<file path="config.mk">
export PLATFORM = ihp-sg13g2
export DESIGN_NAME = i2c_bus_mon
export DESIGN_NICKNAME = d
export VERILOG_FILES = /design/src/rtl/i2c_mon_pkg.sv /design/src/rtl/i2c_deglitch.sv /design/src/rtl/i2c_bus_mon.sv
export SDC_FILE = /design/constraint.sdc
export NUM_CORES = 1
export LEC_CHECK = 0
export ABC_AREA = 1
export BUFFER_PORTS_ARGS = -buffer_cell sg13g2_buf_4
export CAP_MARGIN = 20
export CORE_MARGIN = 20
export CORE_UTILIZATION = 39
export CTS_CLUSTER_DIAMETER = 150
export DETAILED_ROUTE_END_ITERATION = 7
export PLACE_DENSITY = 0.59
export SETUP_SLACK_MARGIN = 0.2
export SYNTH_ARGS = -nofsm -noshare
export SYNTH_HDL_FRONTEND = slang
export SYNTH_SLANG_ARGS = --single-unit
</file>
<file path="constraint.sdc">
create_clock -name CLK -period 2.5 [get_ports CLK]
set_input_delay 0.5 -clock CLK [delete_from_list [all_inputs] [get_ports CLK]]
set_output_delay 0.5 -clock CLK [all_outputs]
set_load 0.01 [all_outputs]
</file>
<file path="src/rtl/i2c_mon_pkg.sv">
// Shared definitions for the I2C bus monitor: channel FSM encoding and bus levels.
package i2c_mon_pkg;

   typedef enum logic [1:0] {
      ST_IDLE = 2'd0,
      ST_DATA = 2'd1,
      ST_ACK  = 2'd2
   } state_t;

   localparam logic BUS_IDLE = 1'b1;
   localparam logic ACK_LVL  = 1'b0;

endpackage

</file>
<file path="src/rtl/i2c_deglitch.sv">
// One I2C line: two-flop synchroniser followed by a FILT_LEN-cycle stability filter
// that reports aborted transitions as a one-cycle glitch pulse.
module i2c_deglitch
   import i2c_mon_pkg::*;
#(
   parameter int FILT_LEN = 3,
   parameter int CNT_W    = 4
) (
   input  logic clk,
   input  logic rst,
   input  logic raw,
   output logic filt,
   output logic glitch
);

   localparam logic [CNT_W-1:0] CNT_LAST = CNT_W'(FILT_LEN - 1);

   logic             sync1;
   logic             sync2;
   logic [CNT_W-1:0] cnt;

   // The counter value CNT_LAST plus the current differing cycle makes FILT_LEN stable cycles.
   always_ff @(posedge clk) begin
      if (rst) begin
         sync1  <= BUS_IDLE;
         sync2  <= BUS_IDLE;
         filt   <= BUS_IDLE;
         cnt    <= '0;
         glitch <= 1'b0;
      end else begin
         sync1  <= raw;
         sync2  <= sync1;
         glitch <= 1'b0;
         if (sync2 != filt) begin
            if (cnt == CNT_LAST) begin
               filt <= sync2;
               cnt  <= '0;
            end else begin
               cnt <= cnt + 1'b1;
            end
         end else if (cnt != '0) begin
            cnt    <= '0;
            glitch <= 1'b1;
         end
      end
   end

endmodule

</file>
<file path="src/rtl/i2c_bus_mon.sv">
// Multi-channel I2C bus monitor: filtered lines, START/STOP detection, byte+ACK capture
// and SCL-low timeout per channel; channels share nothing but the clock and reset.
module i2c_bus_mon
   import i2c_mon_pkg::*;
#(
   parameter int NCH      = 1,
   parameter int FILT_LEN = 3,
   parameter int CNT_W    = 4,
   parameter int TO_CYC   = 1024,
   parameter int TO_W     = 11
) (
   input  logic             CLK,
   input  logic             RST,
   input  logic [NCH-1:0]   EN,
   input  logic [NCH-1:0]   SCL_IN,
   input  logic [NCH-1:0]   SDA_IN,
   output logic [NCH-1:0]   SCL_F,
   output logic [NCH-1:0]   SDA_F,
   output logic [NCH-1:0]   START_P,
   output logic [NCH-1:0]   STOP_P,
   output logic [NCH-1:0]   BYTE_VLD,
   output logic [8*NCH-1:0] BYTE_DATA,
   output logic [NCH-1:0]   BYTE_ACK,
   output logic [NCH-1:0]   BYTE_FIRST,
   output logic [NCH-1:0]   GLITCH_P,
   output logic [NCH-1:0]   TIMEOUT_P,
   output logic [NCH-1:0]   BUSY
);

   localparam logic [TO_W-1:0] TO_LAST = TO_W'(TO_CYC - 1);

   for (genvar i = 0; i < NCH; i++) begin : g_ch
      logic            scl_f, sda_f, scl_glitch, sda_glitch;
      logic            scl_q, sda_q;
      logic            start_det, stop_det, sample;
      state_t          state, state_nxt;
      logic [3:0]      bitcnt, bitcnt_nxt;
      logic [7:0]      shreg, shreg_nxt;
      logic [7:0]      data, data_nxt;
      logic            first, first_nxt;
      logic            ack, ack_nxt;
      logic            bfirst, bfirst_nxt;
      logic            start_p, start_nxt;
      logic            stop_p, stop_nxt;
      logic            vld, vld_nxt;
      logic            to_p, to_nxt;
      logic [TO_W-1:0] to_cnt, to_cnt_nxt;

      i2c_deglitch #(.FILT_LEN(FILT_LEN), .CNT_W(CNT_W)) u_scl (
         .clk(CLK), .rst(RST), .raw(SCL_IN[i]), .filt(scl_f), .glitch(scl_glitch)
      );

      i2c_deglitch #(.FILT_LEN(FILT_LEN), .CNT_W(CNT_W)) u_sda (
         .clk(CLK), .rst(RST), .raw(SDA_IN[i]), .filt(sda_f), .glitch(sda_glitch)
      );

      // START/STOP need SCL high in both this and the previous cycle, so a
      // simultaneous SCL/SDA change yields no condition and no sample.
      assign start_det = scl_f & scl_q & sda_q & ~sda_f;
      assign stop_det  = scl_f & scl_q & ~sda_q & sda_f;
      assign sample    = scl_f & ~scl_q & (sda_f == sda_q);

      always_comb begin
         state_nxt  = state;
         bitcnt_nxt = bitcnt;
         shreg_nxt  = shreg;
         data_nxt   = data;
         first_nxt  = first;
         ack_nxt    = ack;
         bfirst_nxt = bfirst;
         start_nxt  = 1'b0;
         stop_nxt   = 1'b0;
         vld_nxt    = 1'b0;
         to_nxt     = 1'b0;
         to_cnt_nxt = '0;
         if (!EN[i]) begin
            state_nxt = ST_IDLE;
         end else if (start_det) begin
            state_nxt  = ST_DATA;
            bitcnt_nxt = '0;
            first_nxt  = 1'b1;
            start_nxt  = 1'b1;
         end else if (stop_det) begin
            state_nxt = ST_IDLE;
            stop_nxt  = 1'b1;
         end else if (state != ST_IDLE) begin
            if (!scl_f) begin
               if (to_cnt == TO_LAST) begin
                  state_nxt = ST_IDLE;
                  to_nxt    = 1'b1;
               end else begin
                  to_cnt_nxt = to_cnt + 1'b1;
               end
            end
            if (sample) begin
               if (state == ST_DATA) begin
                  shreg_nxt  = {shreg[6:0], sda_f};
                  bitcnt_nxt = bitcnt + 1'b1;
                  if (bitcnt == 4'd7) begin
                     state_nxt = ST_ACK;
                  end
               end else begin
                  data_nxt   = shreg;
                  ack_nxt    = (sda_f == ACK_LVL);
                  bfirst_nxt = first;
                  vld_nxt    = 1'b1;
                  first_nxt  = 1'b0;
                  bitcnt_nxt = '0;
                  state_nxt  = ST_DATA;
               end
            end
         end
      end

      always_ff @(posedge CLK) begin
         if (RST) begin
            state   <= ST_IDLE;
            bitcnt  <= '0;
            shreg   <= '0;
            data    <= '0;
            first   <= 1'b0;
            ack     <= 1'b0;
            bfirst  <= 1'b0;
            start_p <= 1'b0;
            stop_p  <= 1'b0;
            vld     <= 1'b0;
            to_p    <= 1'b0;
            to_cnt  <= '0;
            scl_q   <= BUS_IDLE;
            sda_q   <= BUS_IDLE;
         end else begin
            state   <= state_nxt;
            bitcnt  <= bitcnt_nxt;
            shreg   <= shreg_nxt;
            data    <= data_nxt;
            first   <= first_nxt;
            ack     <= ack_nxt;
            bfirst  <= bfirst_nxt;
            start_p <= start_nxt;
            stop_p  <= stop_nxt;
            vld     <= vld_nxt;
            to_p    <= to_nxt;
            to_cnt  <= to_cnt_nxt;
            scl_q   <= scl_f;
            sda_q   <= sda_f;
         end
      end

      // Gating with EN keeps pulses and BUSY quiet in the very cycle the channel is disabled.
      assign SCL_F[i]          = scl_f;
      assign SDA_F[i]          = sda_f;
      assign START_P[i]        = EN[i] & start_p;
      assign STOP_P[i]         = EN[i] & stop_p;
      assign BYTE_VLD[i]       = EN[i] & vld;
      assign TIMEOUT_P[i]      = EN[i] & to_p;
      assign GLITCH_P[i]       = EN[i] & (scl_glitch | sda_glitch);
      assign BUSY[i]           = EN[i] & (state != ST_IDLE);
      assign BYTE_DATA[8*i +: 8] = data;
      assign BYTE_ACK[i]       = ack;
      assign BYTE_FIRST[i]     = bfirst;
   end

endmodule

</file>
=== Yosys cells after proc, flatten, opt, wreduce, memory -nomap -nowiden ===
Index checks and enable logic that the tools add are counted.

* Flip-flop bits (word level): 58
* Latch bits: 0
* Memory bits (writable): 0
* ROM bits: 0
* Input port bits: 5
* Output and inout port bits: 18
* Logic and storage cells: 114
* Memories: 0

* Add/subtract/negate cells: 4
* Multiply operators: 0
* Divide/modulo/power cells: 0
* Order comparisons: 0
* Equality and inequality tests: 10
* Shifts and indexed selects: 0
* Muxes and demuxes: 30
* Bitwise logic cells: 23
* Reduce and logical (&&, ||, !) cells: 22

{| class="wikitable"
|+ Operator list
! cell !! count
|-
| 2-to-1 mux 4 bit || 11
|-
| 2-to-1 mux 1 bit || 14
|-
| AND 1 bit || 13
|-
| adder 4 x 1 -> 4 bit (second input constant) || 3
|-
| AND reduction 6 bit || 2
|-
| OR reduction 6 bit || 2
|-
| adder 11 x 1 -> 11 bit (second input constant) || 1
|-
| equality test 11 x 10 -> 1 bit (second input constant) || 1
|-
| 2-to-1 mux 2 bit || 5
|-
| nonzero test 2 bit || 5
|-
| NOT 1 bit || 9
|-
| equality test 4 x 2 -> 1 bit (second input constant) || 2
|-
| nonzero test 4 bit || 2
|-
| OR reduction 7 bit || 1
|-
| OR reduction 2 bit || 3
|-
| AND reduction 5 bit || 1
|-
| equality test 4 x 3 -> 1 bit (second input constant) || 1
|-
| inequality test 2 bit (second input constant) || 2
|-
| AND reduction 2 bit || 2
|-
| AND reduction 4 bit || 1
|-
| OR reduction 4 bit || 1
|-
| nonzero test 3 bit || 1
|-
| OR reduction 3 bit || 1
|-
| equality test 2 x 1 -> 1 bit (second input constant) || 1
|-
| other kinds (3) || 4
|}

=== Longest topological paths before layout ===
Gate-level depths: netlist (run 1).

* Depth after elaboration: 9
* Mapped depth: 11
* Mapped depth without buffers: 11

=== Modules after synthesis ===
A second synthesis (run 1) with hierarchy kept.

* Cells, all modules: 272
* Area total of the unflattened synthesis: 4621.3 um2

{| class="wikitable"
|+ Modules (own cells, without submodules)
! module !! times used !! cells each !! area each (um2) !! sequential area each (um2)
|-
| i2c_bus_mon || 1 || 208 || 3391.1 || 2057.5
|-
| i2c_deglitch || 2 || 32 || 615.1 || 391.9
|}

=== Worst setup path after synthesis (run 1) ===
OpenSTA, ideal clock, no wires.

* Path type: input-to-reg
* From: input EN
* To: register g_ch[0].bitcnt[3]
* Setup time: 122 ps
* Arrival time: 1215 ps
* Required time: 2378 ps
* Slack: 1163 ps
* Cell stages on the path: 9
* Path buffers: 0
* Cell sequence: inv_1 -> nor2_1 -> nand2_1 -> o21ai_1 -> nand2_1 -> inv_1 -> nand2_1 -> o21ai_1 -> o21ai_1

* Longest elaborated chain between the ends: 1

{| class="wikitable"
|+ Ends and longest elaborated chain
! element !! RTL line !! text
|-
| from (decl) || i2c_bus_mon.sv:14 || <nowiki>input logic [NCH-1:0] EN,</nowiki>
|-
| AND reduction 4 bit (no line) || n/a ||
|-
| to (signal assigned) || i2c_bus_mon.sv:133 || <nowiki>bitcnt <= bitcnt_nxt;</nowiki>
|-
| to (decl) || i2c_bus_mon.sv:37 || <nowiki>logic [3:0] bitcnt, bitcnt_nxt;</nowiki>
|}

Every way passes these cells.
A chain may end at the register's enable or synchronous reset.

=== Worst setup path after layout (run 1) ===
* From: input EN
* To: output GLITCH_P

* Longest elaborated chain between the ends: 1

{| class="wikitable"
|+ Ends and longest elaborated chain
! element !! RTL line !! text
|-
| AND 1 bit || i2c_bus_mon.sv:156 || <nowiki>assign GLITCH_P[i] = EN[i] & (scl_glitch | sda_glitch);</nowiki>
|-
| to (decl) || i2c_bus_mon.sv:25 || <nowiki>output logic [NCH-1:0] GLITCH_P,</nowiki>
|}

Every way passes these cells.

==> results_dict.tcl, run 1 <==
set metrics [dict create \
    status "finished with violations" \
    violations "fanout limit" \
    hold_end "g_ch[0].u_scl.sync2$_SDFF_PP1_" \
    drt-initial-drc-count 104 \
    rsz0062_at_grt "false" \
    hold_viol_final 0 \
    synthTopCellsByArea "dfrbpq_1 62%, inv_1 5.2%, o21ai_1 4.9%" \
    cts_tree "done" \
    end_kind "output port" \
    cts_hold_buf 0 \
    grt_start_max_net_pins 17 \
    grt_pass1_wl_mm 10.9 \
    grt_use_total_pct 4.57 \
    die_h_um 149 \
    grt.metal2_usage_pct 11.3 \
    cts_buffers 17 \
    criticalPathCategory "input port to output port" \
    reg2reg_from "g_ch[0].u_scl.filt$_SDFFE_PP1P_" \
    wl_mm 6.50 \
    fillers 680 \
    relSlewSlack_pct 87.5 \
    dr_total_vias 1909 \
    layout.area.seq_um2 2840 \
    synthFlopType "dfrbpq_1" \
    worst_slack_ps 1080 \
    gp_congestion 0.482 \
    drv_fanout 1 \
    wl_per_cell_um 17.3 \
    power_w 0.00203 \
    regToRegSetupSlack_ps 1190 \
    grt_util_metal4_pct 0.0424 \
    p_per_area_nw_per_um2 351 \
    critPathMostFrequentCell "buf_4" \
    start_util_pct 40.2 \
    rr_endpoint "g_ch[0].bitcnt[3]$_SDFFE_PP0P_" \
    cts-resized-gates 0 \
    num_rows 28 \
    hold_depth 1 \
    io_buffers 22 \
    dp_hpwl_mm 4.98 \
    detail-route-antenna-nets 0 \
    synth_area_um2 4620 \
    yosysTopAreaCell "dfrbpq_1" \
    numClockSinks 58 \
    synth_most_common_cell "dfrbpq_1" \
    hold_class "register to register" \
    cts_htree_levels 4 \
    setup_viol 0 \
    tightest_slew_ps 315 \
    metal3_usage_pct 7.45 \
    slowest_stage "nor2_1" \
    drc 0 \
    cts_root_buffer "buf_4" \
    dp_slack_ps 997 \
    synth_cell_types 26 \
    worst_ep_arrival_time_ps 920 \
    die_area_um2 22100 \
    tapCellCount 0 \
    fin_crit_sh_pct 56.7 \
    min_period_ps 1420 \
    clock_latency_ps 330 \
    timing.fmax_ghz 0.706 \
    holdWs_ps 273 \
    clock_path_buffers 2 \
    first_pass_iters 4 \
    leakagePower_nw 379 \
    fin_skew_ps 3.87 \
    top_usage_layer "Metal2" \
    diodes 0 \
    reg2reg_depth 9 \
    fin_nets 378 \
    start_kind "input port" \
    cp_max_fo 6 \
    path_cells "buf_4 -> inv_1 -> nor2_1 -> buf_4" \
    gr-total-overflow 0 \
    dieWidth_um 149 \
    syn_to_final_growth_pct 25.3 \
    syn_inst 273 \
    final_max_slew_viol_count 0 \
    via_per_inst 5.06 \
    setup_tns_ps 0 \
    maxCapViolCount 0 \
    ys_top_cells_by_count "58 x dfrbpq_1, 44 x inv_1, 31 x nor2_1" \
    ys_ff_latch 58 \
    multi_input_area_um2 1470 \
    cts_setup_buffers 0 \
    fin_util_pct 50.4 \
    drive_gt1_share_pct 13.0 \
    cp.required_ps 2000 \
    cts.reportedPaths.clkPinSlew_ps 30 \
    antenna_found_initial 0 \
    crit_family "buffers and inverters" \
    slowest_delay_ps 130 \
    grt_pass1_vias 1979 \
    core_um2 11500 \
    path_buf_inv 3 \
    min-delay-start "g_ch[0].u_scl.sync1$_SDFF_PP1_" \
    yosysSeqAreaShare_pct 61.5 \
    syn_avg_cell_area_um2 16.9 \
    vdd_drop_max_v 0.00442 \
    synth_top_area_share_pct 61.5 \
    io_pins 23 \
    synth_warnings 1 \
]
==> cells by family (layout without fill, tap and decap cells) <==
| family | after synthesis | in the layout | share of synthesized area [%] |
|---|---|---|---|
| simple gates | 106 | 106 | 20.0 |
| flops | 58 | 58 | 61.5 |
| compound gates | 52 | 52 | 10.5 |
| buf+inv | 52 | 99 | 6.56 |
| xor+xnor | 4 | 4 | 1.26 |
| other cells | 1 | 58 | 0.157 |
==> metrics by stage <==
step / cell area [um^2] / cells
after detailed placement: 5360 / 354
after CTS: 5790 / 377
final: 5790 / 377
after global placement: 5360 / 354
after floorplan: 5030 / 330
after global routing: 5790 / 377
==> area by class of cell <==
type	instances	area share (%)
clock inverters	6	0.564
tie cells	58	7.27
clock buffers	17	6.77
inverters	45	4.33
repair buffers	31	6.65
flip-flops and latches	58	49.1
multi-input cells	162	25.3
==> power breakdown <==
group / switching, W / total (W) / internal, W
Sequential: 0.00000140 / 0.00125 / 0.00124
Combinational: 0.0000216 / 0.0000295 / 0.00000788
Clock: 0.000266 / 0.000755 / 0.000488
Total: 0.000289 / 0.00203 / 0.00174
==> layout by cell type (no fill, tap or decap) <==
master	Yosys	routed
dfrbpq_1	58	58
tiehi	1	58
inv_1	44	50
nor2_1	31	31
o21ai_1	25	25
a21oi_1	24	24
buf_4	0	23
nand2_1	22	22
nor3_1	19	19
buf_8	0	16
nand3_1	11	11
buf_1	6	9
nor4_1	5	5
nand2_2	4	4
nand2b_1	4	4
xnor2_1	2	2
nor3_2	2	2
nand4_1	2	2
and2_1	2	2
xor2_1	2	2
a21o_1	2	2
inv_4	1	1
nor4_2	1	1
nor2_2	1	1
nand3b_1	1	1
and4_1	1	1
a21oi_2	1	1
==> worst register-to-register path, stage by stage (launching register included) <==
cell and delay, ps:
dfrbpq_1 250, inv_4 60, nor4_2 170, inv_1 130
o21ai_1 140, nand2_1 90, inv_1 60, nand2_1 80
o21ai_1 140, o21ai_1 80
==> state kept, by name, indices dropped and copies added, names as in the netlist, 2 cells and up <==
signal,flops
g_ch.to_cnt,11
g_ch.shreg,8
g_ch.bitcnt,4
g_ch.state,2
g_ch.u_scl.cnt,4
BYTE_DATA,8
g_ch.u_sda.cnt,4
==> worst max-delay path by stage <==
stage	slack (ps)	cells past startpoint	start	end
after floorplan	1160	9	EN	g_ch[0].bitcnt[3]$_SDFFE_PP0P_
after global placement	1010	7	RST	BYTE_FIRST$_SDFFE_PP0P_
after detailed placement	1000	10	EN	g_ch[0].bitcnt[3]$_SDFFE_PP0P_
after CTS	1070	4	EN	GLITCH_P
after global routing	1010	9	g_ch[0].u_scl.filt$_SDFFE_PP1P_	g_ch[0].bitcnt[3]$_SDFFE_PP0P_
final	1080	4	EN	GLITCH_P
==> routing by layer <==
metal	wire length, um	part of all wire (%)	vias up
Metal1	-	-	1087
Metal2	3410	52	805
Metal3	3000	46	17
Metal4	93	1.4	0
Metal5	0	0	-
No activity file was read; power rests on OpenSTA's default activity.
==> run 2, diff against run 1 <==
ABC_AREA = 0   (was 1)
PLACE_DENSITY = 0.61   (was 0.59)
clock period = 1.3 ns   (was 2.5 ns; I/O delays follow)
==> run 2 against run 1 <==
The run still ends with fanout limit unresolved. Register-to-register slack got worse by 940 ps. Setup slack got worse by 920 ps. Global-route usage rose by 0.33 points. Sequential power rose by 92%. Critical path type is now register to output port. Largest power group unchanged.
==> results_dict.tcl, run 2 <==
set metrics [dict create \
    status "finished with violations" \
    violations "fanout limit" \
    core_um2 11800 \
    hold_class "input port to register" \
    vdd_drop_max_v 0.00864 \
    fin_crit_sh_pct 87.6 \
    drv_fanout 1 \
    setup_tns_ps 0 \
    cts_tree "done" \
    power_w 0.00402 \
    end_kind "output port" \
    gp_congestion 0.501 \
    diodes 0 \
    dieWidth_um 152 \
    wl_per_cell_um 18.9 \
    criticalPathCategory "register to output port" \
    cp.required_ps 1040 \
    cts_buffers 17 \
    io_pins 23 \
    fin_nets 405 \
    mostFrequentLayoutCells "58 x tiehi, 53 x dfrbpq_1, 39 x nand2_1" \
    cts_htree_levels 4 \
    dr_total_vias 2057 \
    fin_skew_ps 7.44 \
    layout_commonest_cell "tiehi" \
    dp_cells 364 \
    clock_path_buffers 2 \
    gr-total-overflow 0 \
    die_area_um2 23100 \
    grt.metal2_usage_pct 12.4 \
    tightest_slew_ps 223 \
    synthFlopType "dfrbpq_1" \
    yosysTopAreaCell "dfrbpq_1" \
    grt_util_metal4_pct 0 \
    grt_pass1_wl_mm 12.6 \
    top_usage_layer "Metal2" \
    grt_pass1_vias 2092 \
    die_h_um 152 \
    leakagePower_nw 370 \
    start_kind "register" \
    metal3_usage_pct 7.73 \
    p_per_area_nw_per_um2 635 \
    rsz0062_at_grt "true" \
    syn_avg_cell_area_um2 17.6 \
    maxCapViolCount 0 \
    syn_to_final_growth_pct 29.2 \
    wl_mm 7.79 \
    largest_reg_flops 11 \
    stdcell_count 413 \
    grt_start_max_net_pins 17 \
    grt_use_total_pct 4.90 \
    ys_ff_latch 58 \
    yosysSeqAreaShare_pct 57.9 \
    tapCellCount 0 \
    synth_most_common_cell "dfrbpq_1" \
    antenna_found_initial 0 \
    ys_top_cells_by_count "58 x dfrbpq_1, 39 x nand2_1, 24 x a21oi_1" \
    clock_latency_ps 340 \
    largest_register "g_ch.to_cnt" \
    final_max_slew_viol_count 0 \
    io_buffers 22 \
    min_period_ps 1140 \
    detail-route-antenna-nets 0 \
    cp_max_fo 2 \
    setup_viol 0 \
    synth_warnings 1 \
    numClockSinks 58 \
    worst_ep_arrival_time_ps 880 \
    num_rows 28 \
    start_util_pct 41.4 \
    first_pass_iters 4 \
    via_per_inst 4.98 \
    cts.reportedPaths.clkPinSlew_ps 30 \
    syn_inst 278 \
    synth_top_area_share_pct 57.9 \
    cts_hold_buf 0 \
    drc 0 \
    dp_hpwl_mm 5.59 \
    drt-initial-drc-count 156 \
    cts_root_buffer "buf_4" \
    relSlewSlack_pct 91.1 \
    drive_gt1_share_pct 15.7 \
    hold_viol_final 0 \
    synthTopCellsByArea "dfrbpq_1 58%, nand2_1 5.8%, a21oi_1 4.4%" \
    synth_cell_types 32 \
    timing.fmax_ghz 0.878 \
    synth_area_um2 4900 \
    fillers 695 \
]
==> run 2: cell count changes after synthesis, sizes merged, moves of 3 or more <==
| cell | delta |
|---|---|
| nand2 | +15 |
| nand3 | -3 |
| or2 | +10 |
| o21ai | -11 |
| nor3 | -8 |
| xor2 | +11 |
| and2 | +5 |
| buf | +3 |
| inv | -28 |
| mux2 | +3 |
| nand2b | +8 |
| nor2 | -9 |
==> run 2: cells by family after synthesis <==
| kind of cell | after synthesis | synth area share [%] |
|---|---|---|
| and+or+nand+nor | 130 | 23.3 |
| DFF | 58 | 57.9 |
| buffers and inverters | 27 | 4.40 |
| muxes | 3 | 1.11 |
| other | 1 | 0.148 |
| xor gates and xnor gates | 16 | 4.74 |
| AOI/OAI and AO/OA | 43 | 8.40 |
==> run 2: report_power, final <==
part | switching [W] | internal (W) | total [W]
combinational | 0.0000419 | 0.0000178 | 0.0000597
sequential | 0.00000375 | 0.00240 | 0.00240
clock | 0.000545 | 0.00102 | 0.00156
total | 0.000591 | 0.00343 | 0.00402
==> run 2: worst paths after layout <==
check | startpoint | to | slack, ps | cells past startpoint
setup / recovery | g_ch[0].state[0]$_SDFFE_PP0P_ | BUSY | 160 | 4
hold / removal | RST | g_ch[0].u_scl.glitch$_SDFF_PP0_ | 100 | 2
setup reg to reg | g_ch[0].sda_q$_SDFF_PP1_ | g_ch[0].shreg[5]$_SDFFE_PP0P_ | 250 | 6
hold reg to reg | g_ch[0].u_sda.sync1$_SDFF_PP1_ | g_ch[0].u_sda.sync2$_SDFF_PP1_ | 280 | 1
==> run 2: layout make-up <==
type                    instances  area, um^2  share of cell area, %
clock inverters                 6        32.7                  0.515
clock buffers                  26         457                   7.22
flip-flops and latches         58        2850                   45.0
inverters                      17        94.3                   1.49
tie cells                      58         421                   6.64
repair buffers                 56         633                   9.99
multi-input cells             192        1850                   29.2
==> run 2: critical path, stage by stage (launching register included) <==
cell and delay (ps):
dfrbpq_2 190, o21ai_1 140, buf_2 120, inv_2 30, buf_4 70
==> run 2: per-layer routing <==
layer   vias up  wire length (um)
Metal4        0                98
Metal3       17              3360
Metal5        -                 0
Metal2      872              4330
Metal1     1168                 -
==> run 2: repair_timing <==
action,in CTS,in global routing
setup buffers,7,10
resized for setup,8,12
cloned,0,0
pin swaps,1,7
endpoints found under the setup margin,12,28
==> run 2: metrics by stage <==
| step | area, um^2 | hold slack [ps] | setup WS [ps] | util [%] |
|---|---|---|---|---|
| floorplan | 5320 | 266 | 231 | - |
| global placement | 5640 | 268 | 185 | 47.7 |
| detailed placement | 5640 | 270 | 165 | 47.7 |
| CTS | 6200 | 85.1 | 147 | 52.4 |
| global route | 6340 | 78.3 | 64.3 | 53.5 |
| finish | 6340 | 100 | 161 | 53.5 |
==> run 3, diff against run 2 <==
CELL_PAD_IN_SITES_DETAIL_PLACEMENT = 1   (was not set)
CELL_PAD_IN_SITES_GLOBAL_PLACEMENT = 2   (was not set)
CORE_UTILIZATION = 36   (was 39)
PLACE_DENSITY = 0.77   (was 0.61)
==> run 3 against run 2 <==
The flow still finishes with violations (fanout limit). Wire length is 4.3% higher. Count of clock-buffer cells in the layout decreased by 9. Total power down 2.3%. Sequential share of layout area rose by 0.70 points. First-iteration DRC count fell by 55%. Fmax up 5.4%. Largest cell class unchanged. Highest routed layer unchanged.
==> results_dict.tcl, run 3 (same netlist as run 2, synthesis figures left out) <==
set metrics [dict create \
    status "finished with violations" \
    seq_power_share_pct 61.1 \
    die_h_um 157 \
    worst_slack_ps 219 \
    largest_reg_flops 11 \
    cts_root_buffer "buf_4" \
    first_pass_iters 4 \
    wl_mm 8.13 \
    fin_util_pct 47.3 \
    tightest_slew_ps 265 \
    start_kind "register" \
    reg2reg_depth 6 \
    cp.required_ps 1040 \
    maxCapViolCount 0 \
    fin_crit_sh_pct 83.1 \
    hold_depth 2 \
    fin_skew_ps 4.13 \
    rsz0062_at_grt "true" \
    min_period_ps 1080 \
    min-delay-start "RST" \
    dp_hpwl_mm 6.06 \
    drc 0 \
    wl_per_cell_um 20.5 \
    p_per_area_nw_per_um2 630 \
    num_rows 30 \
    dp_slack_ps 151 \
    dieWidth_um 157 \
    syn_to_final_growth_pct 27.1 \
    core_um2 13200 \
    dr_total_vias 2036 \
    p_sw_w 0.000575 \
    end_kind "output port" \
    grt_pass1_vias 2139 \
    cts_tree "done" \
    cts_htree_levels 4 \
    criticalPathCategory "register to output port" \
    die_area_um2 24600 \
    cts_hold_buf 0 \
    numClockSinks 58 \
    grt_start_max_net_pins 17 \
    detail-route-antenna-nets 0 \
    p_sw_share_pct 14.6 \
    leakagePower_nw 429 \
    relSlewSlack_pct 89.4 \
    power_w 0.00393 \
    io_pins 23 \
    io_buffers 22 \
    cts_buffers 17 \
    gr-total-overflow 0 \
    cts.reportedPaths.clkPinSlew_ps 30 \
    hold_end "g_ch[0].bitcnt[0]$_SDFFE_PP0P_" \
    via_per_inst 5.13 \
    violations "fanout limit" \
    worst_ep_arrival_time_ps 820 \
    start_util_pct 37.2 \
    drive_gt1_share_pct 16.9 \
    clock_path_buffers 2 \
    drv_fanout 1 \
    grt_pass1_wl_mm 13.2 \
    fin_nets 398 \
    mostFrequentLayoutCells "58 x tiehi, 54 x dfrbpq_1, 34 x nand2_1" \
    tapCellCount 0 \
    largest_register "g_ch.to_cnt" \
    vdd_drop_max_v 0.00609 \
    grt_use_total_pct 4.93 \
    clockPowerShare_pct 37.4 \
    reg2reg_from "g_ch[0].u_sda.filt$_SDFFE_PP1P_" \
    layout_commonest_cell "tiehi" \
    cp_max_fo 2 \
    p_comb_share_pct 1.5 \
    clock_latency_ps 330 \
    rr_endpoint "g_ch[0].shreg[1]$_SDFFE_PP0P_" \
    final_max_slew_viol_count 0 \
    drt-initial-drc-count 70 \
    regToRegSetupSlack_ps 250 \
    timing.fmax_ghz 0.925 \
    antenna_found_initial 0 \
    setup_viol 0 \
    p_int_w 0.00335 \
    setup_tns_ps 0 \
    diodes 0 \
    hold_class "input port to register" \
    hold_viol_final 0 \
    gp_congestion 0.474 \
]
## run 3: changes by cell type in the layout (fill, tap and decap cells not counted), moves of 2 or more
cell,before,now
a21oi_1,24,22
nand2_1,39,34
a21oi_2,0,2
buf_1,31,18
buf_2,7,5
nand2_2,2,7
## run 3: worst max-delay path by stage
| stage | start | endpoint | slack [ps] | depth (start not counted) |
|---|---|---|---|---|
| global route | g_ch[0].state[0]$_SDFFE_PP0P_ | BUSY | 120 | 3 |
| detailed placement | EN | BYTE_DATA[1]$_SDFFE_PP0P_ | 150 | 6 |
| global placement | g_ch[0].sda_q$_SDFF_PP1_ | BYTE_DATA[3]$_SDFFE_PP0P_ | 150 | 5 |
| CTS | g_ch[0].state[1]$_SDFFE_PP0P_ | BUSY | 170 | 3 |
| finish | g_ch[0].state[0]$_SDFFE_PP0P_ | BUSY | 220 | 3 |
| floorplan | g_ch[0].u_sda.filt$_SDFFE_PP1P_ | g_ch[0].shreg[5]$_SDFFE_PP0P_ | 230 | 5 |
## run 3: layer usage
layer	GRT usage, %	vias to the layer above	wire (um)
Metal5	0	-	0
Metal4	0	0	60
Metal3	7.52	18	3530
Metal2	12.8	868	4530
Metal1	-	1150	-
## run 3: repair_timing
| item | CTS | global route |
|---|---|---|
| setup buffers | 4 | 6 |
| gates cloned | 0 | 0 |
| gates resized for setup | 4 | 16 |
| pin swaps | 3 | 10 |
| endpoints found under the setup margin | 19 | 22 |
## run 3: cell type report
cell class	instances	area (um^2)
fillers	901	6940
flip-flops and latches	58	2850
multi-input cells	192	1880
repair buffers	49	572
tie cells	58	421
clock buffers	17	392
inverters	17	92.5
clock inverters	6	32.7
## run 3: metrics by stage
stage	hold slack [ps]	std cells	cell area (um^2)
2_1_floorplan	266	335	5320
3_3_place_gp	269	364	5640
3_5_place_dp	273	364	5640
4_1_cts	84.7	391	6130
5_1_grt	72.3	397	6230
6_report	92.2	397	6230
## run 3: critical path, cell delays in order, from the launching register on
cell and delay, ps:
dfrbpq_2 190, o21ai_1 150, inv_1 70, buf_4 80
## run 3: power by group through the flow
stage | registers (W) | clock network [W] | logic, W
floorplan | 0.00242 | 0 | 0.0000415
global placement | 0.00242 | 0 | 0.0000577
detailed placement | 0.00242 | 0 | 0.0000577
CTS | 0.00240 | 0.00151 | 0.0000585
global route | 0.00240 | 0.00159 | 0.0000698
finish | 0.00240 | 0.00147 | 0.0000606
